### config.mk
export PLATFORM = ihp-sg13g2
export DESIGN_NAME = div_arbiter
export DESIGN_NICKNAME = d
export VERILOG_FILES = /design/src/rtl/div_pkg.sv /design/src/rtl/div_core.sv /design/src/rtl/div_arbiter.sv
export SDC_FILE = /design/constraint.sdc
export NUM_CORES = 1
export LEC_CHECK = 0
export ABC_AREA = 1
export BUFFER_PORTS_ARGS = -buffer_cell sg13g2_buf_2
export CORE_UTILIZATION = 32
export DETAILED_ROUTE_END_ITERATION = 8
export PLACE_DENSITY = 0.48
export SYNTH_ARGS = -nofsm -noshare
export SYNTH_HDL_FRONTEND = slang
export SYNTH_SLANG_ARGS = --single-unit
### constraint.sdc
create_clock -name clk -period 5.9 [get_ports clk]
set_clock_uncertainty 0.1 [all_clocks]
set_input_delay 0.295 -clock clk [delete_from_list [all_inputs] [get_ports clk]]
set_output_delay 0.295 -clock clk [all_outputs]
set_load 0.05 [all_outputs]
### src/rtl/div_pkg.sv
// rtl/div_pkg.sv - shared types and constants for the divider arbiter
package div_pkg;

    localparam int DIV_BIT_SIZE = 16;

    // Every quotient bit of a divide-by-zero answer takes this value.
    localparam logic DIV_DBZ_QUOTIENT_BIT = 1'b1;

    typedef enum logic [2:0] {
        IDLE = 3'b001,
        RUN  = 3'b010,
        RESP = 3'b100
    } div_state_t;

endpackage

### src/rtl/div_core.sv
// rtl/div_core.sv - iterative restoring unsigned divider, one quotient bit per cycle
module div_core
    import div_pkg::*;
#(
    parameter int BIT_SIZE = DIV_BIT_SIZE
) (
    input  logic                clk,
    input  logic                reset,
    input  logic                start,
    input  logic [BIT_SIZE-1:0] dividend,
    input  logic [BIT_SIZE-1:0] divisor,
    output logic                done,
    output logic [BIT_SIZE-1:0] quotient,
    output logic [BIT_SIZE-1:0] remainder
);

    localparam int CNT_W = $clog2(BIT_SIZE + 1);

    logic [BIT_SIZE:0]   acc_q, acc_d;
    logic [BIT_SIZE-1:0] quo_q, quo_d;
    logic [BIT_SIZE-1:0] dvs_q, dvs_d;
    logic [CNT_W-1:0]    cnt_q, cnt_d;
    logic                done_q, done_d;

    logic [BIT_SIZE:0]   step_acc;
    logic [BIT_SIZE-1:0] step_quo;
    logic [BIT_SIZE-1:0] step_dvs;
    logic [BIT_SIZE:0]   shifted;
    logic [BIT_SIZE:0]   trial;

    // One restoring step; the start cycle already runs the first step on the fresh operands.
    always_comb begin
        step_acc = start ? '0 : acc_q;
        step_quo = start ? dividend : quo_q;
        step_dvs = start ? divisor : dvs_q;
        shifted  = (step_acc << 1) | {{BIT_SIZE{1'b0}}, step_quo[BIT_SIZE-1]};
        trial    = shifted - {1'b0, step_dvs};
    end

    // Iterate while steps remain; done pulses once the last quotient bit is registered.
    always_comb begin
        acc_d  = acc_q;
        quo_d  = quo_q;
        dvs_d  = dvs_q;
        cnt_d  = cnt_q;
        done_d = 1'b0;
        if (start || (cnt_q != '0)) begin
            acc_d  = trial[BIT_SIZE] ? shifted : trial;
            quo_d  = (step_quo << 1) | {{(BIT_SIZE-1){1'b0}}, ~trial[BIT_SIZE]};
            dvs_d  = step_dvs;
            cnt_d  = start ? CNT_W'(BIT_SIZE - 1) : cnt_q - CNT_W'(1);
            done_d = (cnt_d == '0);
        end
    end

    // Datapath registers, cleared by reset so an aborted divide leaves nothing behind.
    always_ff @(posedge clk) begin
        if (reset) begin
            acc_q  <= '0;
            quo_q  <= '0;
            dvs_q  <= '0;
            cnt_q  <= '0;
            done_q <= 1'b0;
        end else begin
            acc_q  <= acc_d;
            quo_q  <= quo_d;
            dvs_q  <= dvs_d;
            cnt_q  <= cnt_d;
            done_q <= done_d;
        end
    end

    assign done      = done_q;
    assign quotient  = quo_q;
    assign remainder = acc_q[BIT_SIZE-1:0];

endmodule

### src/rtl/div_arbiter.sv
// rtl/div_arbiter.sv - round-robin sharing of one restoring divider between requesters
module div_arbiter
    import div_pkg::*;
#(
    parameter int BIT_SIZE = DIV_BIT_SIZE,
    parameter int NUM_REQ  = 4
) (
    input  logic                         clk,
    input  logic                         reset,
    input  logic [NUM_REQ-1:0]           req_valid,
    output logic [NUM_REQ-1:0]           req_ready,
    input  logic [NUM_REQ*BIT_SIZE-1:0]  req_dividend,
    input  logic [NUM_REQ*BIT_SIZE-1:0]  req_divisor,
    output logic [NUM_REQ-1:0]           rsp_valid,
    input  logic [NUM_REQ-1:0]           rsp_ready,
    output logic [BIT_SIZE-1:0]          rsp_quotient,
    output logic [BIT_SIZE-1:0]          rsp_remainder,
    output logic                         rsp_dbz,
    output logic                         busy
);

    localparam int IDX_W = (NUM_REQ > 1) ? $clog2(NUM_REQ) : 1;

    div_state_t          state_q, state_d;
    logic [IDX_W-1:0]    last_grant_q, last_grant_d;
    logic [IDX_W-1:0]    idx_q, idx_d;
    logic [NUM_REQ-1:0]  rsp_valid_q, rsp_valid_d;
    logic [BIT_SIZE-1:0] quo_q, quo_d;
    logic [BIT_SIZE-1:0] rem_q, rem_d;
    logic                dbz_q, dbz_d;

    logic [NUM_REQ-1:0]  grant;
    logic [IDX_W-1:0]    grant_idx;
    logic [IDX_W-1:0]    scan_idx;
    logic                found;
    logic                accept;
    logic [BIT_SIZE-1:0] sel_dividend;
    logic [BIT_SIZE-1:0] sel_divisor;
    logic                core_start;
    logic                core_done;
    logic [BIT_SIZE-1:0] core_quotient;
    logic [BIT_SIZE-1:0] core_remainder;

    function automatic logic [IDX_W-1:0] wrap_idx(input logic [IDX_W-1:0] base, input int k);
        int sum;
        sum = int'(base) + k;
        if (sum >= NUM_REQ) sum = sum - NUM_REQ;
        return sum[IDX_W-1:0];
    endfunction

    // Pick the first valid requester after the last one served, wrapping around.
    always_comb begin
        grant     = '0;
        grant_idx = '0;
        scan_idx  = '0;
        found     = 1'b0;
        for (int k = 1; k <= NUM_REQ; k++) begin
            scan_idx = wrap_idx(last_grant_q, k);
            if (!found && req_valid[scan_idx]) begin
                found            = 1'b1;
                grant[scan_idx]  = 1'b1;
                grant_idx        = scan_idx;
            end
        end
    end

    assign req_ready    = (state_q == IDLE) ? grant : '0;
    assign accept       = |req_ready;
    assign sel_dividend = req_dividend[grant_idx*BIT_SIZE +: BIT_SIZE];
    assign sel_divisor  = req_divisor[grant_idx*BIT_SIZE +: BIT_SIZE];

    // Sequencer: accept, run the core or answer divide-by-zero directly, then hold the response.
    always_comb begin
        state_d      = state_q;
        last_grant_d = last_grant_q;
        idx_d        = idx_q;
        rsp_valid_d  = rsp_valid_q;
        quo_d        = quo_q;
        rem_d        = rem_q;
        dbz_d        = dbz_q;
        core_start   = 1'b0;
        case (state_q)
            IDLE: begin
                if (accept) begin
                    last_grant_d = grant_idx;
                    idx_d        = grant_idx;
                    if (sel_divisor == '0) begin
                        state_d     = RESP;
                        quo_d       = {BIT_SIZE{DIV_DBZ_QUOTIENT_BIT}};
                        rem_d       = sel_dividend;
                        dbz_d       = 1'b1;
                        rsp_valid_d = grant;
                    end else begin
                        state_d    = RUN;
                        core_start = 1'b1;
                    end
                end
            end
            RUN: begin
                if (core_done) begin
                    state_d            = RESP;
                    quo_d              = core_quotient;
                    rem_d              = core_remainder;
                    dbz_d              = 1'b0;
                    rsp_valid_d        = '0;
                    rsp_valid_d[idx_q] = 1'b1;
                end
            end
            RESP: begin
                if (rsp_ready[idx_q]) begin
                    state_d     = IDLE;
                    rsp_valid_d = '0;
                end
            end
            default: begin
                state_d     = IDLE;
                rsp_valid_d = '0;
            end
        endcase
    end

    // State, pointer and response registers.
    always_ff @(posedge clk) begin
        if (reset) begin
            state_q      <= IDLE;
            last_grant_q <= IDX_W'(NUM_REQ - 1);
            idx_q        <= '0;
            rsp_valid_q  <= '0;
            quo_q        <= '0;
            rem_q        <= '0;
            dbz_q        <= 1'b0;
        end else begin
            state_q      <= state_d;
            last_grant_q <= last_grant_d;
            idx_q        <= idx_d;
            rsp_valid_q  <= rsp_valid_d;
            quo_q        <= quo_d;
            rem_q        <= rem_d;
            dbz_q        <= dbz_d;
        end
    end

    div_core #(
        .BIT_SIZE (BIT_SIZE)
    ) u_core (
        .clk       (clk),
        .reset     (reset),
        .start     (core_start),
        .dividend  (sel_dividend),
        .divisor   (sel_divisor),
        .done      (core_done),
        .quotient  (core_quotient),
        .remainder (core_remainder)
    );

    assign rsp_valid     = rsp_valid_q;
    assign rsp_quotient  = quo_q;
    assign rsp_remainder = rem_q;
    assign rsp_dbz       = dbz_q;
    assign busy          = (state_q != IDLE);

endmodule

# After elaboration in Yosys (flattened, before gate mapping)
# Cells that the tools add are included.
# Widths: inputs -> output; s select.
word_totals:
  ff_bits: 98
  out_inout_bits: 42
  elab_cells: 141
op_classes:
  add_sub_neg: 10
  magnitude_cmp: 14
  n_eq_ne: 8
  n_shift: 2
  mux: 66
  n_bitwise: 7
  n_reduce_logical: 22
ops:
  columns: ["cell", "n"]
  rows:
  - ["$mux 16", 10]
  - ["$shiftx 64x7->16", 2]
  - ["$pmux 16 s2", 2]
  - ["$mux 4", 9]
  - ["$mux 1", 19]
  - ["$or 17x1->17", 1]
  - ["$sub 17x16->17", 1]
  - ["$logic_not 16->1", 1]
  - ["$mux 2", 8]
  - ["$or 16x1->16", 1]
  - ["$lt 2x3->1 const B", 5]
  - ["$mux 3", 4]
  - ["$or 4x4->4", 3]
  - ["$pmux 4 s3", 1]
  - ["$bmux 1 s2", 5]
  - ["$demux 1 s2", 5]
  - ["$ge 2x1->1 const B", 5]
  - ["$ge 3x3->1 const B", 3]
  - ["$pmux 3 s3", 1]
  - ["$logic_and 1x1->1", 8]
  - ["$reduce_and 4->1", 2]
  - ["$sub 2x1->2 const B", 4]
  - ["$add 2x2->3 const B", 2]
  - ["$logic_not 5->1", 1]
  - ["other kinds (21)", 26]

# Logic depth before layout (Yosys ltp)
# Gate-level depths: netlist of run 1.
depth:
  ltp_word: 25
  depth_mapped: 51

# Cells and area by module
# Synthesis of run 1 repeated with hierarchy kept, for this count alone.
hier_totals:
  cells_unflattened: 1091
  hier_area_um2: 13492.9
by_module_without_submodules:
  columns: ["mod", "n_inst", "cells_per_inst", "area_per_inst_um2", "seq_area_each_um2"]
  rows:
  - ["div_arbiter", 1, 655, 7587.1, 2155.5]
  - ["div_core", 1, 436, 5905.9, 2645.4]

# Worst setup path after synthesis of run 1
# No wires, ideal clock.
synth_timing:
  path_kind: "reg2reg"
  startpoint: "register last_grant_q[0]"
  endpoint: "register u_core.acc_q[5]"
  setup_time_ns: 0.126
  arrival_ns: 3.311
  required_ns: 5.674
  slack_ns: 2.363
  path_stages_with_launch: 47
  n_path_buf: 8
  synth_period_minus_slack_ns: 3.537
  cell_sequence: "dfrbpq_1 buf_16 inv_4 buf_8 nand2_2 nand2_2 nand2_1 nand2_2 nor2_2 and2_1 buf_2 nand2_2 nor2_1 a221oi_1 nor2_1 nor2_1 nand2_2 nand2_2 (+11 left out) nand3_1 nand2_2 nand2_2 nand2_2 nand2_2 nand2_2 nand3_1 nand2_2 nand2_2 nand2_2 nand3_1 buf_4 nand2_2 buf_8 buf_16 nand2_1 o21ai_1 a21oi_1"
synth_lines:
  columns: ["item", "line", "text"]
  rows:
  - ["start, declared", "div_arbiter.sv:25", "logic [IDX_W-1:0] last_grant_q, last_grant_d;"]
  - ["start signal, assigned", "div_arbiter.sv:126", "last_grant_q <= IDX_W'(NUM_REQ - 1);"]
  - ["start signal, assigned", "div_arbiter.sv:134", "last_grant_q <= last_grant_d;"]
  - ["parallel branches: the longest is 14 deep, another holds $add 2x1->3", null, null]
  - ["$mux 4 *", "div_arbiter.sv:59", "if (!found && req_valid[scan_idx]) begin"]
  - ["$mux 4 *", "div_arbiter.sv:67", "assign req_ready = (state_q == IDLE) ? grant : '0;"]
  - ["via req_ready[3]", "div_arbiter.sv:11", "output logic [NUM_REQ-1:0] req_ready,"]
  - ["$reduce_or 4->1 *", "div_arbiter.sv:68", "assign accept = |req_ready;"]
  - ["$mux 1 *", "div_arbiter.sv:84", "if (accept) begin"]
  - ["$mux 1 *", "div_arbiter.sv:82", "case (state_q)"]
  - ["$mux 16 (on tied branches)", "div_core.sv:34, div_core.sv:33", null]
  - ["$or 17x1->17", "div_core.sv:36", "shifted = (step_acc << 1) | {{BIT_SIZE{1'b0}}, step_quo[BIT_SIZE-1]};"]
  - ["$sub 17x16->17", "div_core.sv:37", "trial = shifted - {1'b0, step_dvs};"]
  - ["$mux 16", "div_core.sv:48", "acc_d = trial[BIT_SIZE] ? shifted : trial;"]
  - ["end signal, assigned", "div_core.sv:59", "acc_q <= '0;"]
  - ["end signal, assigned", "div_core.sv:65", "acc_q <= acc_d;"]
  - ["end, declared", "div_core.sv:19", "logic [BIT_SIZE:0] acc_q, acc_d;"]
# Mark *: on every way through the listed nets, which the timed path passes. The select of a mux whose other input is x is not followed.
# A chain may end at the register's enable or synchronous reset.

# Worst setup path in the final report of run 1
layout_timing:
  startpoint: "register last_grant_q[0]"
  endpoint: "register u_core.acc_q[7]"
layout_via:
  elab_chain_cells: 24
layout_lines:
  columns: ["item", "line", "text"]
  rows:
  - ["$add 2x1->3", "div_arbiter.sv:46", "sum = int'(base) + k;"]
  - ["$ge 3x3->1 or $sub 2x1->2 (tied branches)", "div_arbiter.sv:47", "if (sum >= NUM_REQ) sum = sum - NUM_REQ;"]
  - ["$mux 2", "div_arbiter.sv:47", null]
  - ["$bmux 1 s2", "div_arbiter.sv:59", null]
  - ["$mux 1 (implied by the code)", "div_arbiter.sv:59", null]
  - ["$mux 1", "div_arbiter.sv:59", null]
  - ["$logic_not 1->1", "div_arbiter.sv:59", null]
  - ["$logic_and 1x1->1", "div_arbiter.sv:59", null]
  - ["(+8 left out)", null, null]
  - ["$logic_not 16->1", "div_arbiter.sv:87", "if (sel_divisor == '0) begin"]
  - ["$mux 1", "div_arbiter.sv:87", null]
  - ["$mux 1", "div_arbiter.sv:84", null]
  - ["$mux 1", "div_arbiter.sv:82", null]
  - ["$mux 16 (on tied branches)", "div_core.sv:34, div_core.sv:33", null]
  - ["$or 17x1->17", "div_core.sv:36", null]
  - ["$sub 17x16->17", "div_core.sv:37", null]
  - ["$mux 16", "div_core.sv:48", null]
# Parallel ways exist; a longest one is shown, timed or not. The select of a mux whose other input is x is not followed.

==> results.yml, run 1 <==
run_status:
  status: "complete, but fails checks"
  violations: "fanout limit"
global_routing:
  maximum_number_of_pins_on_one_net_before_global_route_repair: 17
  gr_util_all_layers_pct: 8.05
  wire_length_of_the_first_global_routing_pass_um: 51500
  gr-total-overflow: 0
  antenna_found_initial: 0
  grt_pass1_vias: 7528
timing:
  post-route-min-period_ns: 5.08
  setup-tns-final_ns: 0
  timing.final.ws_setup_ns: 0.815
  timing.final.max_slew_violations: 0
  max_fanout_violation_count: 1
  timing.final.hold_violations: 0
  slew_worst_pin_ns: 0.379
  slew_headroom_pct: 84.9
  max_clock_freq_mhz: 197
  setup_repair_after_global_routing_missed_its_margin: "no"
  setup_viol: 0
  period_utilization_post_route_pct: 86.2
cts:
  cts_tree: "done"
  clock-sinks: 98
  clock-root-buffer: "buf_8"
  clk-insertion-delay-late_ns: 0.30
  tritoncts.num_buffers: 17
  cts_setup_buffers: 0
  cts_repair_resize_count: 0
  cts_buffer_depth: 2
  cts.htree.levels: 4
  post_cts_hold_buffer_count: 0
  clock_slew_at_the_register_clock_pins_of_the_worst_setup_and_hold_paths_ns: 0.03
layout:
  finish.utilization_pct: 40.0
  antenna_cells: 0
  fin_nets: 1440
  area_growth_syn_to_layout_pct: 21.8
  final-instance-count-excl-fill: 1314
  drive_above_1_share_pct: 20.5
detailed_routing:
  metal2Wirelength_um: 17900
  postRouteWirelength_um: 33800
  detail_route.vias_per_cell: 5.39
  top_signal_layer_used: "Metal5"
  detailroute.via_count: 7082
  final_antenna_net_count: 0
  wl_per_cell_um: 25.7
  detail_route.drc_violations: 0
  drt_pre_antenna_iters: 4
  metal3RoutedLength_um: 15500
  dr_wl_metal4_um: 349
  dr.first_iter.drc_count: 399
synthesis:
  synth-seq-cells: 98
  syn-instance-count: 993
  yosysUniqueCellTypes: 32
  synth-warning-count: 1
  syn_avg_cell_area_um2: 13.1
  seq_area_frac_synth_pct: 37.0
  synthesis.area_um2: 13000
die:
  height_of_the_die_um: 236
  fp.dieArea_um2: 55900
  ios: 180
  core-area_um2: 39500
  row_count: 52
  starting_density_pct: 32.8
  n_taps: 0
  die-width_um: 236
worst_setup_path:
  critPathRequiredTime_ns: 5.97
  critical_path.max_stage_delay_ns: 0.29
  cp_top_family: "simple AND/OR/NAND/NOR gates"
  worst-path-max-fanout: 8
  reg2reg_to: "u_core.acc_q[7]$_SDFFE_PP0P_"
  critical_path.reg2reg.startpoint: "last_grant_q[0]$_SDFFE_PP1P_"
  critPathKind: "reg2reg"
  critical-path-top-cell-by-count: "nand2_2"
  cp-end-kind: "flip-flop"
  timing.critical_path.slowest_stage_cell: "nand3_1"
  crit_buf_inv: 7
  rr_worst_depth: 46
  worstPathArrival_ns: 5.15
  r2r_setup_slack_ns: 0.82
  worst_setup_path_start_kind: "flip-flop"
job:
  max_cap_violations: 0
place:
  place_congestion: 0.464
  buffer_ports.inserted: 179
  dpl.hpwl_um: 28500
  count_of_placed_standard_cells_including_taps: 1283
  dp_worst_setup_slack_ns: 0.829
worst_hold_path:
  whs_path_depth: 2
  hold_start: "reset"
  worst_hold_path_type: "in2reg"
  min_delay_worst_endpoint: "u_core.quotient[1]$_SDFFE_PP0P_"
==> stage by stage <==
| stage | hold WS, ns | area (µm²) |
|---|---|---|
| floorplan | 0.176 | 13700 |
| global placement | 0.196 | 15000 |
| detailed placement | 0.189 | 15000 |
| CTS | 0.0597 | 15800 |
| global route | 0.0548 | 15800 |
| finish | 0.0696 | 15800 |
==> state kept, by name (all words and copies together), names as in the netlist <==
| register | cells |
|---|---|
| u_core.cnt_q | 5 |
| u_core.acc_q | 16 |
| u_core.quotient | 16 |
| u_core.done | 1 |
| rsp_quotient | 16 |
| rsp_remainder | 16 |
| state_q | 3 |
| rsp_valid | 4 |
| last_grant_q | 2 |
| u_core.dvs_q | 16 |
| rsp_dbz | 1 |
| idx_q | 2 |
==> cell usage in the layout (no fill, tap or decap) <==
master / netlist / layout
mux2_1: 9 / 9
buf_8: 11 / 1
a221oi_1: 17 / 17
nor2b_2: 1 / 1
nand2b_1: 48 / 48
nand2_1: 125 / 125
inv_2: 1 / 1
nand2b_2: 3 / 3
nor3_1: 21 / 21
inv_4: 3 / 3
buf_1: 41 / 81
nor4_1: 2 / 2
tiehi: 1 / 98
nor2b_1: 9 / 9
nand3_1: 79 / 79
dfrbpq_1: 98 / 98
nand4_1: 3 / 3
a22oi_1: 16 / 16
nor2_2: 14 / 14
inv_1: 89 / 103
o21ai_1: 59 / 59
a21oi_1: 133 / 133
and2_1: 19 / 19
nor2_1: 96 / 96
nand3b_1: 13 / 13
nand2_2: 51 / 51
xnor2_1: 10 / 10
xor2_1: 5 / 5
and3_1: 1 / 1
buf_2: 3 / 179
buf_16: 5 / 16
==> worst register-to-register path, delay by kind of cell (launching register included) <==
kind                      cells  stage delay [ns]
AOI/OAI and AO/OA             3             0.29
xor gates and xnor gates      1             0.18
buffers and inverters         7             1.29
DFF                           1             0.24
and+or+nand+nor              35             2.89
==> Yosys cell counts (all sizes together) <==
master  count  area (µm²)
nand2     176        1460
a21oi     133        1210
nor2      110         849
dfrbpq     98        4800
inv        93         524
nand3      79         717
buf        67         913
o21ai      59         535
nand2b     51         479
nor3       21         191
and2       19         172
a221oi     17         247
a22oi      16         174
nand3b     13         165
nor2b      10        94.3
xnor2      10         145
mux2        9         163
xor2        5        72.6
nand4       3        32.7
nor4        2        21.8
and3        1        12.7
tiehi       1        7.26
==> logic make-up after synthesis <==
logic type             count (synthesis)  share of synthesized area (%)
AND/OR/NAND/NOR                      485                           32.3
flip-flops                            98                           37.0
other                                  1                         0.0559
AO/OA/AOI/OAI                        225                           16.7
multiplexers                           9                           1.26
XOR/XNOR                              15                           1.68
buffers and inverters                160                           11.1
==> worst max-delay path by stage <==
stage / from / endpoint / slack (ns) / depth (start not counted)
6_report: last_grant_q[0]$_SDFFE_PP1P_ / u_core.acc_q[7]$_SDFFE_PP0P_ / 0.82 / 46
5_1_grt: last_grant_q[0]$_SDFFE_PP1P_ / u_core.acc_q[15]$_SDFFE_PP0P_ / 0.16 / 46
4_1_cts: last_grant_q[0]$_SDFFE_PP1P_ / u_core.acc_q[12]$_SDFFE_PP0P_ / 0.77 / 46
3_5_place_dp: last_grant_q[0]$_SDFFE_PP1P_ / u_core.acc_q[12]$_SDFFE_PP0P_ / 0.83 / 46
3_3_place_gp: last_grant_q[0]$_SDFFE_PP1P_ / u_core.acc_q[7]$_SDFFE_PP0P_ / 1.03 / 45
2_1_floorplan: last_grant_q[0]$_SDFFE_PP1P_ / u_core.acc_q[5]$_SDFFE_PP0P_ / 2.36 / 46
==> cell type report <==
class	instances	area, µm²
fill	2639	23700
multi-input combinational	734	6740
sequential	98	4800
timing repair buffer	260	2210
clock buffer	17	749
tie	98	711
inverter	93	524
clock inverter	14	76.2
==> layer usage <==
metal   up-vias  GRT usage (%)
Metal1     3893              -
Metal3       72           13.4
Metal5        -              0
Metal4        3              0
Metal2     3114           19.3
Power of run 1 is left out: the tool's default activity adds up to more than one toggle a clock period on the data nets, which glitch-free logic cannot reach.
==> inputs of run 2 (changes only) <==
--- a/config.mk
+++ b/config.mk
@@ -7,9 +7,9 @@
 export LEC_CHECK = 0
 export ABC_AREA = 1
 export BUFFER_PORTS_ARGS = -buffer_cell sg13g2_buf_2
-export CORE_UTILIZATION = 32
+export CORE_UTILIZATION = 51
 export DETAILED_ROUTE_END_ITERATION = 8
-export PLACE_DENSITY = 0.48
+export PLACE_DENSITY = 0.73
 export SYNTH_ARGS = -nofsm -noshare
 export SYNTH_HDL_FRONTEND = slang
 export SYNTH_SLANG_ARGS = --single-unit
==> run 2 against run 1 <==
  * Sequential cell count stayed put
  * Final cell count barely moved
  * The flow still finishes with violations (fanout limit)
  * Count of clock-buffer cells in the layout unchanged
  * First-iteration DRC count is 5.3% lower
==> results.yml, run 2 (same netlist as run 1, synthesis figures left out) <==
place:
  placement.cell_area_um2: 15000
  place_congestion: 0.601
  buffer_ports.inserted: 179
  dpl.hpwl_um: 25600
layout:
  area_growth_syn_to_layout_pct: 21.8
  finish.instance_area_um2: 15800
  drive_above_1_share_pct: 20.5
  fill_cells: 1393
  antenna_cells: 0
  fin_nets: 1441
  most-common-layout-cells: "buf_2, a21oi_1, nand2_1, inv_1"
  layout.cells.most_common: "buf_2"
worst_setup_path:
  critical_path.max_stage_delay_ns: 0.28
  crit_buf_inv: 11
  worstPathArrival_ns: 5.27
  cp_top_family: "simple AND/OR/NAND/NOR gates"
  timing.critical_path.slowest_stage_cell: "nand3_1"
  worst-path-max-fanout: 8
  critical-path-top-cell-by-count: "nand2_2"
  cp-end-kind: "flip-flop"
  worst_setup_path_start_kind: "flip-flop"
  critPathRequiredTime_ns: 5.97
  critPathKind: "reg2reg"
detailed_routing:
  detail_route.drc_violations: 0
  detail_route.vias_per_cell: 5.55
  detailroute.via_count: 7301
  wl_per_cell_um: 23.5
  postRouteWirelength_um: 30900
  dr.first_iter.drc_count: 378
  drt_pre_antenna_iters: 4
  final_antenna_net_count: 0
run_status:
  violations: "fanout limit"
  status: "complete, but fails checks"
timing:
  slew_worst_pin_ns: 0.413
  hold_slack_ns: 0.165
  period_utilization_post_route_pct: 88.1
  timing.final.hold_violations: 0
  setup-tns-final_ns: 0
  post-route-min-period_ns: 5.20
  slew_headroom_pct: 83.5
  max_fanout_violation_count: 1
  timing.final.max_slew_violations: 0
  max_clock_freq_mhz: 192
  setup_repair_after_global_routing_missed_its_margin: "no"
  setup_viol: 0
cts:
  clock_slew_at_the_register_clock_pins_of_the_worst_setup_and_hold_paths_ns: 0.03
  cts_tree: "done"
  cts.htree.levels: 4
  clock-root-buffer: "buf_8"
  post_cts_hold_buffer_count: 0
  clk-insertion-delay-late_ns: 0.30
  cts_buffer_depth: 2
  cts_repair_resize_count: 0
  cts_setup_buffers: 0
  tritoncts.num_buffers: 17
  clock-sinks: 98
die:
  core-area_um2: 24600
  starting_density_pct: 52.7
  fp.dieArea_um2: 37900
  n_taps: 0
  height_of_the_die_um: 195
  die-width_um: 195
  row_count: 41
  ios: 180
global_routing:
  grt_pass1_vias: 7329
  antenna_found_initial: 0
  gr-total-overflow: 0
  wire_length_of_the_first_global_routing_pass_um: 48300
  gr_util_all_layers_pct: 10.8
  maximum_number_of_pins_on_one_net_before_global_route_repair: 17
worst_hold_path:
  worst_hold_path_type: "in2reg"
job:
  max_cap_violations: 0
-- run 2: worst min-delay path, cell delays in order --
cell and delay [ns]:
buf_2 0.05, nand2_1 0.05, nand4_1 0.07, a21oi_1 0.07
-- run 2: path summary, 6_finish.rpt --
kind | startpoint | to | slack [ns] | cells past startpoint
setup / recovery | last_grant_q[0]$_SDFFE_PP1P_ | u_core.acc_q[5]$_SDFFE_PP0P_ | 0.70 | 43
hold / removal | rsp_ready[3] | state_q[2]$_SDFFE_PP0P_ | 0.17 | 4
hold reg to reg | u_core.acc_q[6]$_SDFFE_PP0P_ | u_core.acc_q[6]$_SDFFE_PP0P_ | 0.20 | 2
setup reg to reg | last_grant_q[0]$_SDFFE_PP1P_ | u_core.acc_q[5]$_SDFFE_PP0P_ | 0.70 | 43
-- run 2: metal layers --
metal,track usage [%],wire length [µm]
Metal5,0,8
Metal2,26.5,16200
Metal3,17.3,13600
Metal4,0.521,986
-- run 2: metrics by stage --
step / util [%] / setup WS (ns) / std cells
3_5_place_dp: 60.9 / 0.841 / 1284
6_report: 64.3 / 0.701 / 1315
4_1_cts: 64.3 / 0.756 / 1315
2_1_floorplan: - / 2.36 / 1090
5_1_grt: 64.3 / 0.203 / 1315
3_3_place_gp: 60.9 / 1.14 / 1284
-- run 2: cell type report --
type	instances	area, µm²	share of cell area (%)
Clock buffer	17	749	4.74
Clock inverter	14	76.2	0.482
Inverter	93	524	3.31
Multi-Input combinational cell	734	6740	42.6
Sequential cell	98	4800	30.3
Tie cell	98	711	4.50
Timing Repair Buffer	261	2220	14.0
Power of run 2 is left out for the same reason.
==> inputs of run 3 (changes only) <==
--- a/config.mk
+++ b/config.mk
@@ -7,9 +7,10 @@
 export LEC_CHECK = 0
 export ABC_AREA = 1
 export BUFFER_PORTS_ARGS = -buffer_cell sg13g2_buf_2
+export CORE_ASPECT_RATIO = 0.6
 export CORE_UTILIZATION = 51
 export DETAILED_ROUTE_END_ITERATION = 8
-export PLACE_DENSITY = 0.73
+export PLACE_DENSITY = 0.76
 export SYNTH_ARGS = -nofsm -noshare
 export SYNTH_HDL_FRONTEND = slang
 export SYNTH_SLANG_ARGS = --single-unit
==> constraint.sdc (replaced) <==
create_clock -name clk -period 4.4 [get_ports clk]
set_clock_uncertainty 0.1 [all_clocks]
set_input_delay 0.22 -clock clk [delete_from_list [all_inputs] [get_ports clk]]
set_output_delay 0.22 -clock clk [all_outputs]
set_load 0.05 [all_outputs]
==> run 3 against run 2 <==
  * The flow still finishes with violations (fanout limit)
  * Register-to-register slack worse by 0.36 ns
  * Sequential cell count is the same
  * Wire length is 1.6% higher
  * Worst setup slack got worse by 0.36 ns
  * Critical path depth grew 4
  * Via count is 0.79% higher
  * First-iteration DRC count grew 4.2%
  * Final cell count up 1.7%
  * Count of clock-buffer cells in the layout unchanged
  * Design area up 1.5%
  * Global-route usage is essentially flat
  * Largest cell class unchanged
  * Highest routed layer unchanged
==> results.yml, run 3 (same netlist as run 1, synthesis figures left out) <==
run_status:
  status: "complete, but fails checks"
  violations: "fanout limit"
worst_setup_path:
  critPathKind: "reg2reg"
  timing.critical_path.slowest_stage_cell: "dfrbpq_2"
  critical_path.max_stage_delay_ns: 0.24
  critical-path-top-cell-by-count: "nand2_2"
  critical_path.reg2reg.startpoint: "last_grant_q[0]$_SDFFE_PP1P_"
  rr_worst_depth: 47
  cp-end-kind: "flip-flop"
  worstPathArrival_ns: 4.13
  worst_setup_path_start_kind: "flip-flop"
  critPathRequiredTime_ns: 4.47
  r2r_setup_slack_ns: 0.34
  reg2reg_to: "u_core.acc_q[9]$_SDFFE_PP0P_"
  worst-path-max-fanout: 8
detailed_routing:
  postRouteWirelength_um: 31400
  detailroute.via_count: 7359
  final_antenna_net_count: 0
  wl_per_cell_um: 23.5
  detail_route.vias_per_cell: 5.50
  detail_route.drc_violations: 0
  dr.first_iter.drc_count: 394
  drt_pre_antenna_iters: 5
cts:
  cts_buffer_depth: 2
  clock-root-buffer: "buf_8"
  tritoncts.num_buffers: 17
  clk-insertion-delay-late_ns: 0.30
  clock_slew_at_the_register_clock_pins_of_the_worst_setup_and_hold_paths_ns: 0.03
  cts_tree: "done"
  post_cts_hold_buffer_count: 0
  clock-sinks: 98
  cts.htree.levels: 4
timing:
  max_clock_freq_mhz: 246
  max_fanout_violation_count: 1
  period_utilization_post_route_pct: 92.3
  timing.final.max_slew_violations: 0
  slew_worst_pin_ns: 0.342
  timing.final.ws_setup_ns: 0.340
  setup_viol: 0
  post-route-min-period_ns: 4.06
  slew_headroom_pct: 86.4
  timing.final.hold_violations: 0
die:
  die-width_um: 241
  n_taps: 0
  core-area_um2: 24900
  fp.dieArea_um2: 38200
  starting_density_pct: 52.3
  ios: 180
  row_count: 32
  height_of_the_die_um: 159
worst_hold_path:
  whs_path_depth: 4
  min_delay_worst_endpoint: "state_q[2]$_SDFFE_PP0P_"
  worst_hold_path_type: "in2reg"
  hold_start: "rsp_ready[3]"
place:
  place_congestion: 0.453
  dp_worst_setup_slack_ns: 0.0504
  dpl.hpwl_um: 26300
  placement.cell_area_um2: 15100
  buffer_ports.inserted: 179
layout:
  finish.instance_area_um2: 16100
  antenna_cells: 0
  drive_above_1_share_pct: 21.6
  layout.cells.most_common: "buf_2"
  fin_nets: 1463
  most-common-layout-cells: "buf_2, a21oi_1, nand2_1, inv_1, tiehi"
  area_growth_syn_to_layout_pct: 23.6
global_routing:
  gr_util_all_layers_pct: 10.8
  maximum_number_of_pins_on_one_net_before_global_route_repair: 17
  gr-total-overflow: 0
  antenna_found_initial: 0
  wire_length_of_the_first_global_routing_pass_um: 49300
  grt_pass1_vias: 7669
job:
  max_cap_violations: 0
==> run 3: cell count changes in the layout (fill, tap and decap cells not counted) <==
cell      before  now
buf_2        179  190
buf_4          0    6
buf_1         82   87
dfrbpq_1      98   96
dfrbpq_2       0    2
nor2_1        96   95
nor2_2        14   15
==> run 3: worst max path at each step <==
stage | start | endpoint | slack [ns]
after floorplan | last_grant_q[0]$_SDFFE_PP1P_ | u_core.acc_q[5]$_SDFFE_PP0P_ | 0.86
after global placement | last_grant_q[0]$_SDFFE_PP1P_ | u_core.acc_q[9]$_SDFFE_PP0P_ | 0.27
after detailed placement | last_grant_q[0]$_SDFFE_PP1P_ | u_core.acc_q[9]$_SDFFE_PP0P_ | 0.05
after CTS | last_grant_q[0]$_SDFFE_PP1P_ | u_core.acc_q[9]$_SDFFE_PP0P_ | 0.01
after global routing | last_grant_q[0]$_SDFFE_PP1P_ | u_core.acc_q[9]$_SDFFE_PP0P_ | -0.02
final | last_grant_q[0]$_SDFFE_PP1P_ | u_core.acc_q[9]$_SDFFE_PP0P_ | 0.34
==> run 3: per-stage QoR <==
step | utilization [%] | std cells | hold WS [ns] | TNS (ns)
2_1_floorplan | - | 1090 | 0.176 | 0
4_1_cts | 64.0 | 1322 | 0.0737 | 0
3_5_place_dp | 60.6 | 1291 | 0.196 | 0
5_1_grt | 64.6 | 1337 | 0.111 | -0.0665
3_3_place_gp | 60.6 | 1291 | 0.190 | 0
6_report | 64.6 | 1337 | 0.109 | 0
==> run 3: worst max-delay path: cells and delay by family, from the launching register on <==
kind	cells	cell delay, ns
DFF	1	0.24
buffers and inverters	5	0.63
AOI/OAI and AO/OA	2	0.26
and+or+nand+nor	40	2.72
==> run 3: layout make-up <==
type                            instances  area (µm²)
Timing Repair Buffer                  283        2440
Sequential cell                        98        4800
Clock inverter                         14        76.2
Multi-Input combinational cell        734        6740
Tie cell                               98         711
Fill cell                            1406        8800
Clock buffer                           17         749
Inverter                               93         524
==> run 3: timing repair <==
action / CTS / global route
gates resized for setup: 0 / 15
setup endpoints to repair: 0 / 17
setup buffers: 0 / 15
==> run 3: metal layers <==
layer   GRT usage, %  wire [µm]  share of wire (%)  up-vias
Metal1             -          -                  -     3928
Metal2          24.5      15800                 50     3266
Metal3          19.1      14800                 47      161
Metal4        0.0455        804                2.6        4
Metal5             0         41               0.13        -
Power of run 3 is left out for the same reason.
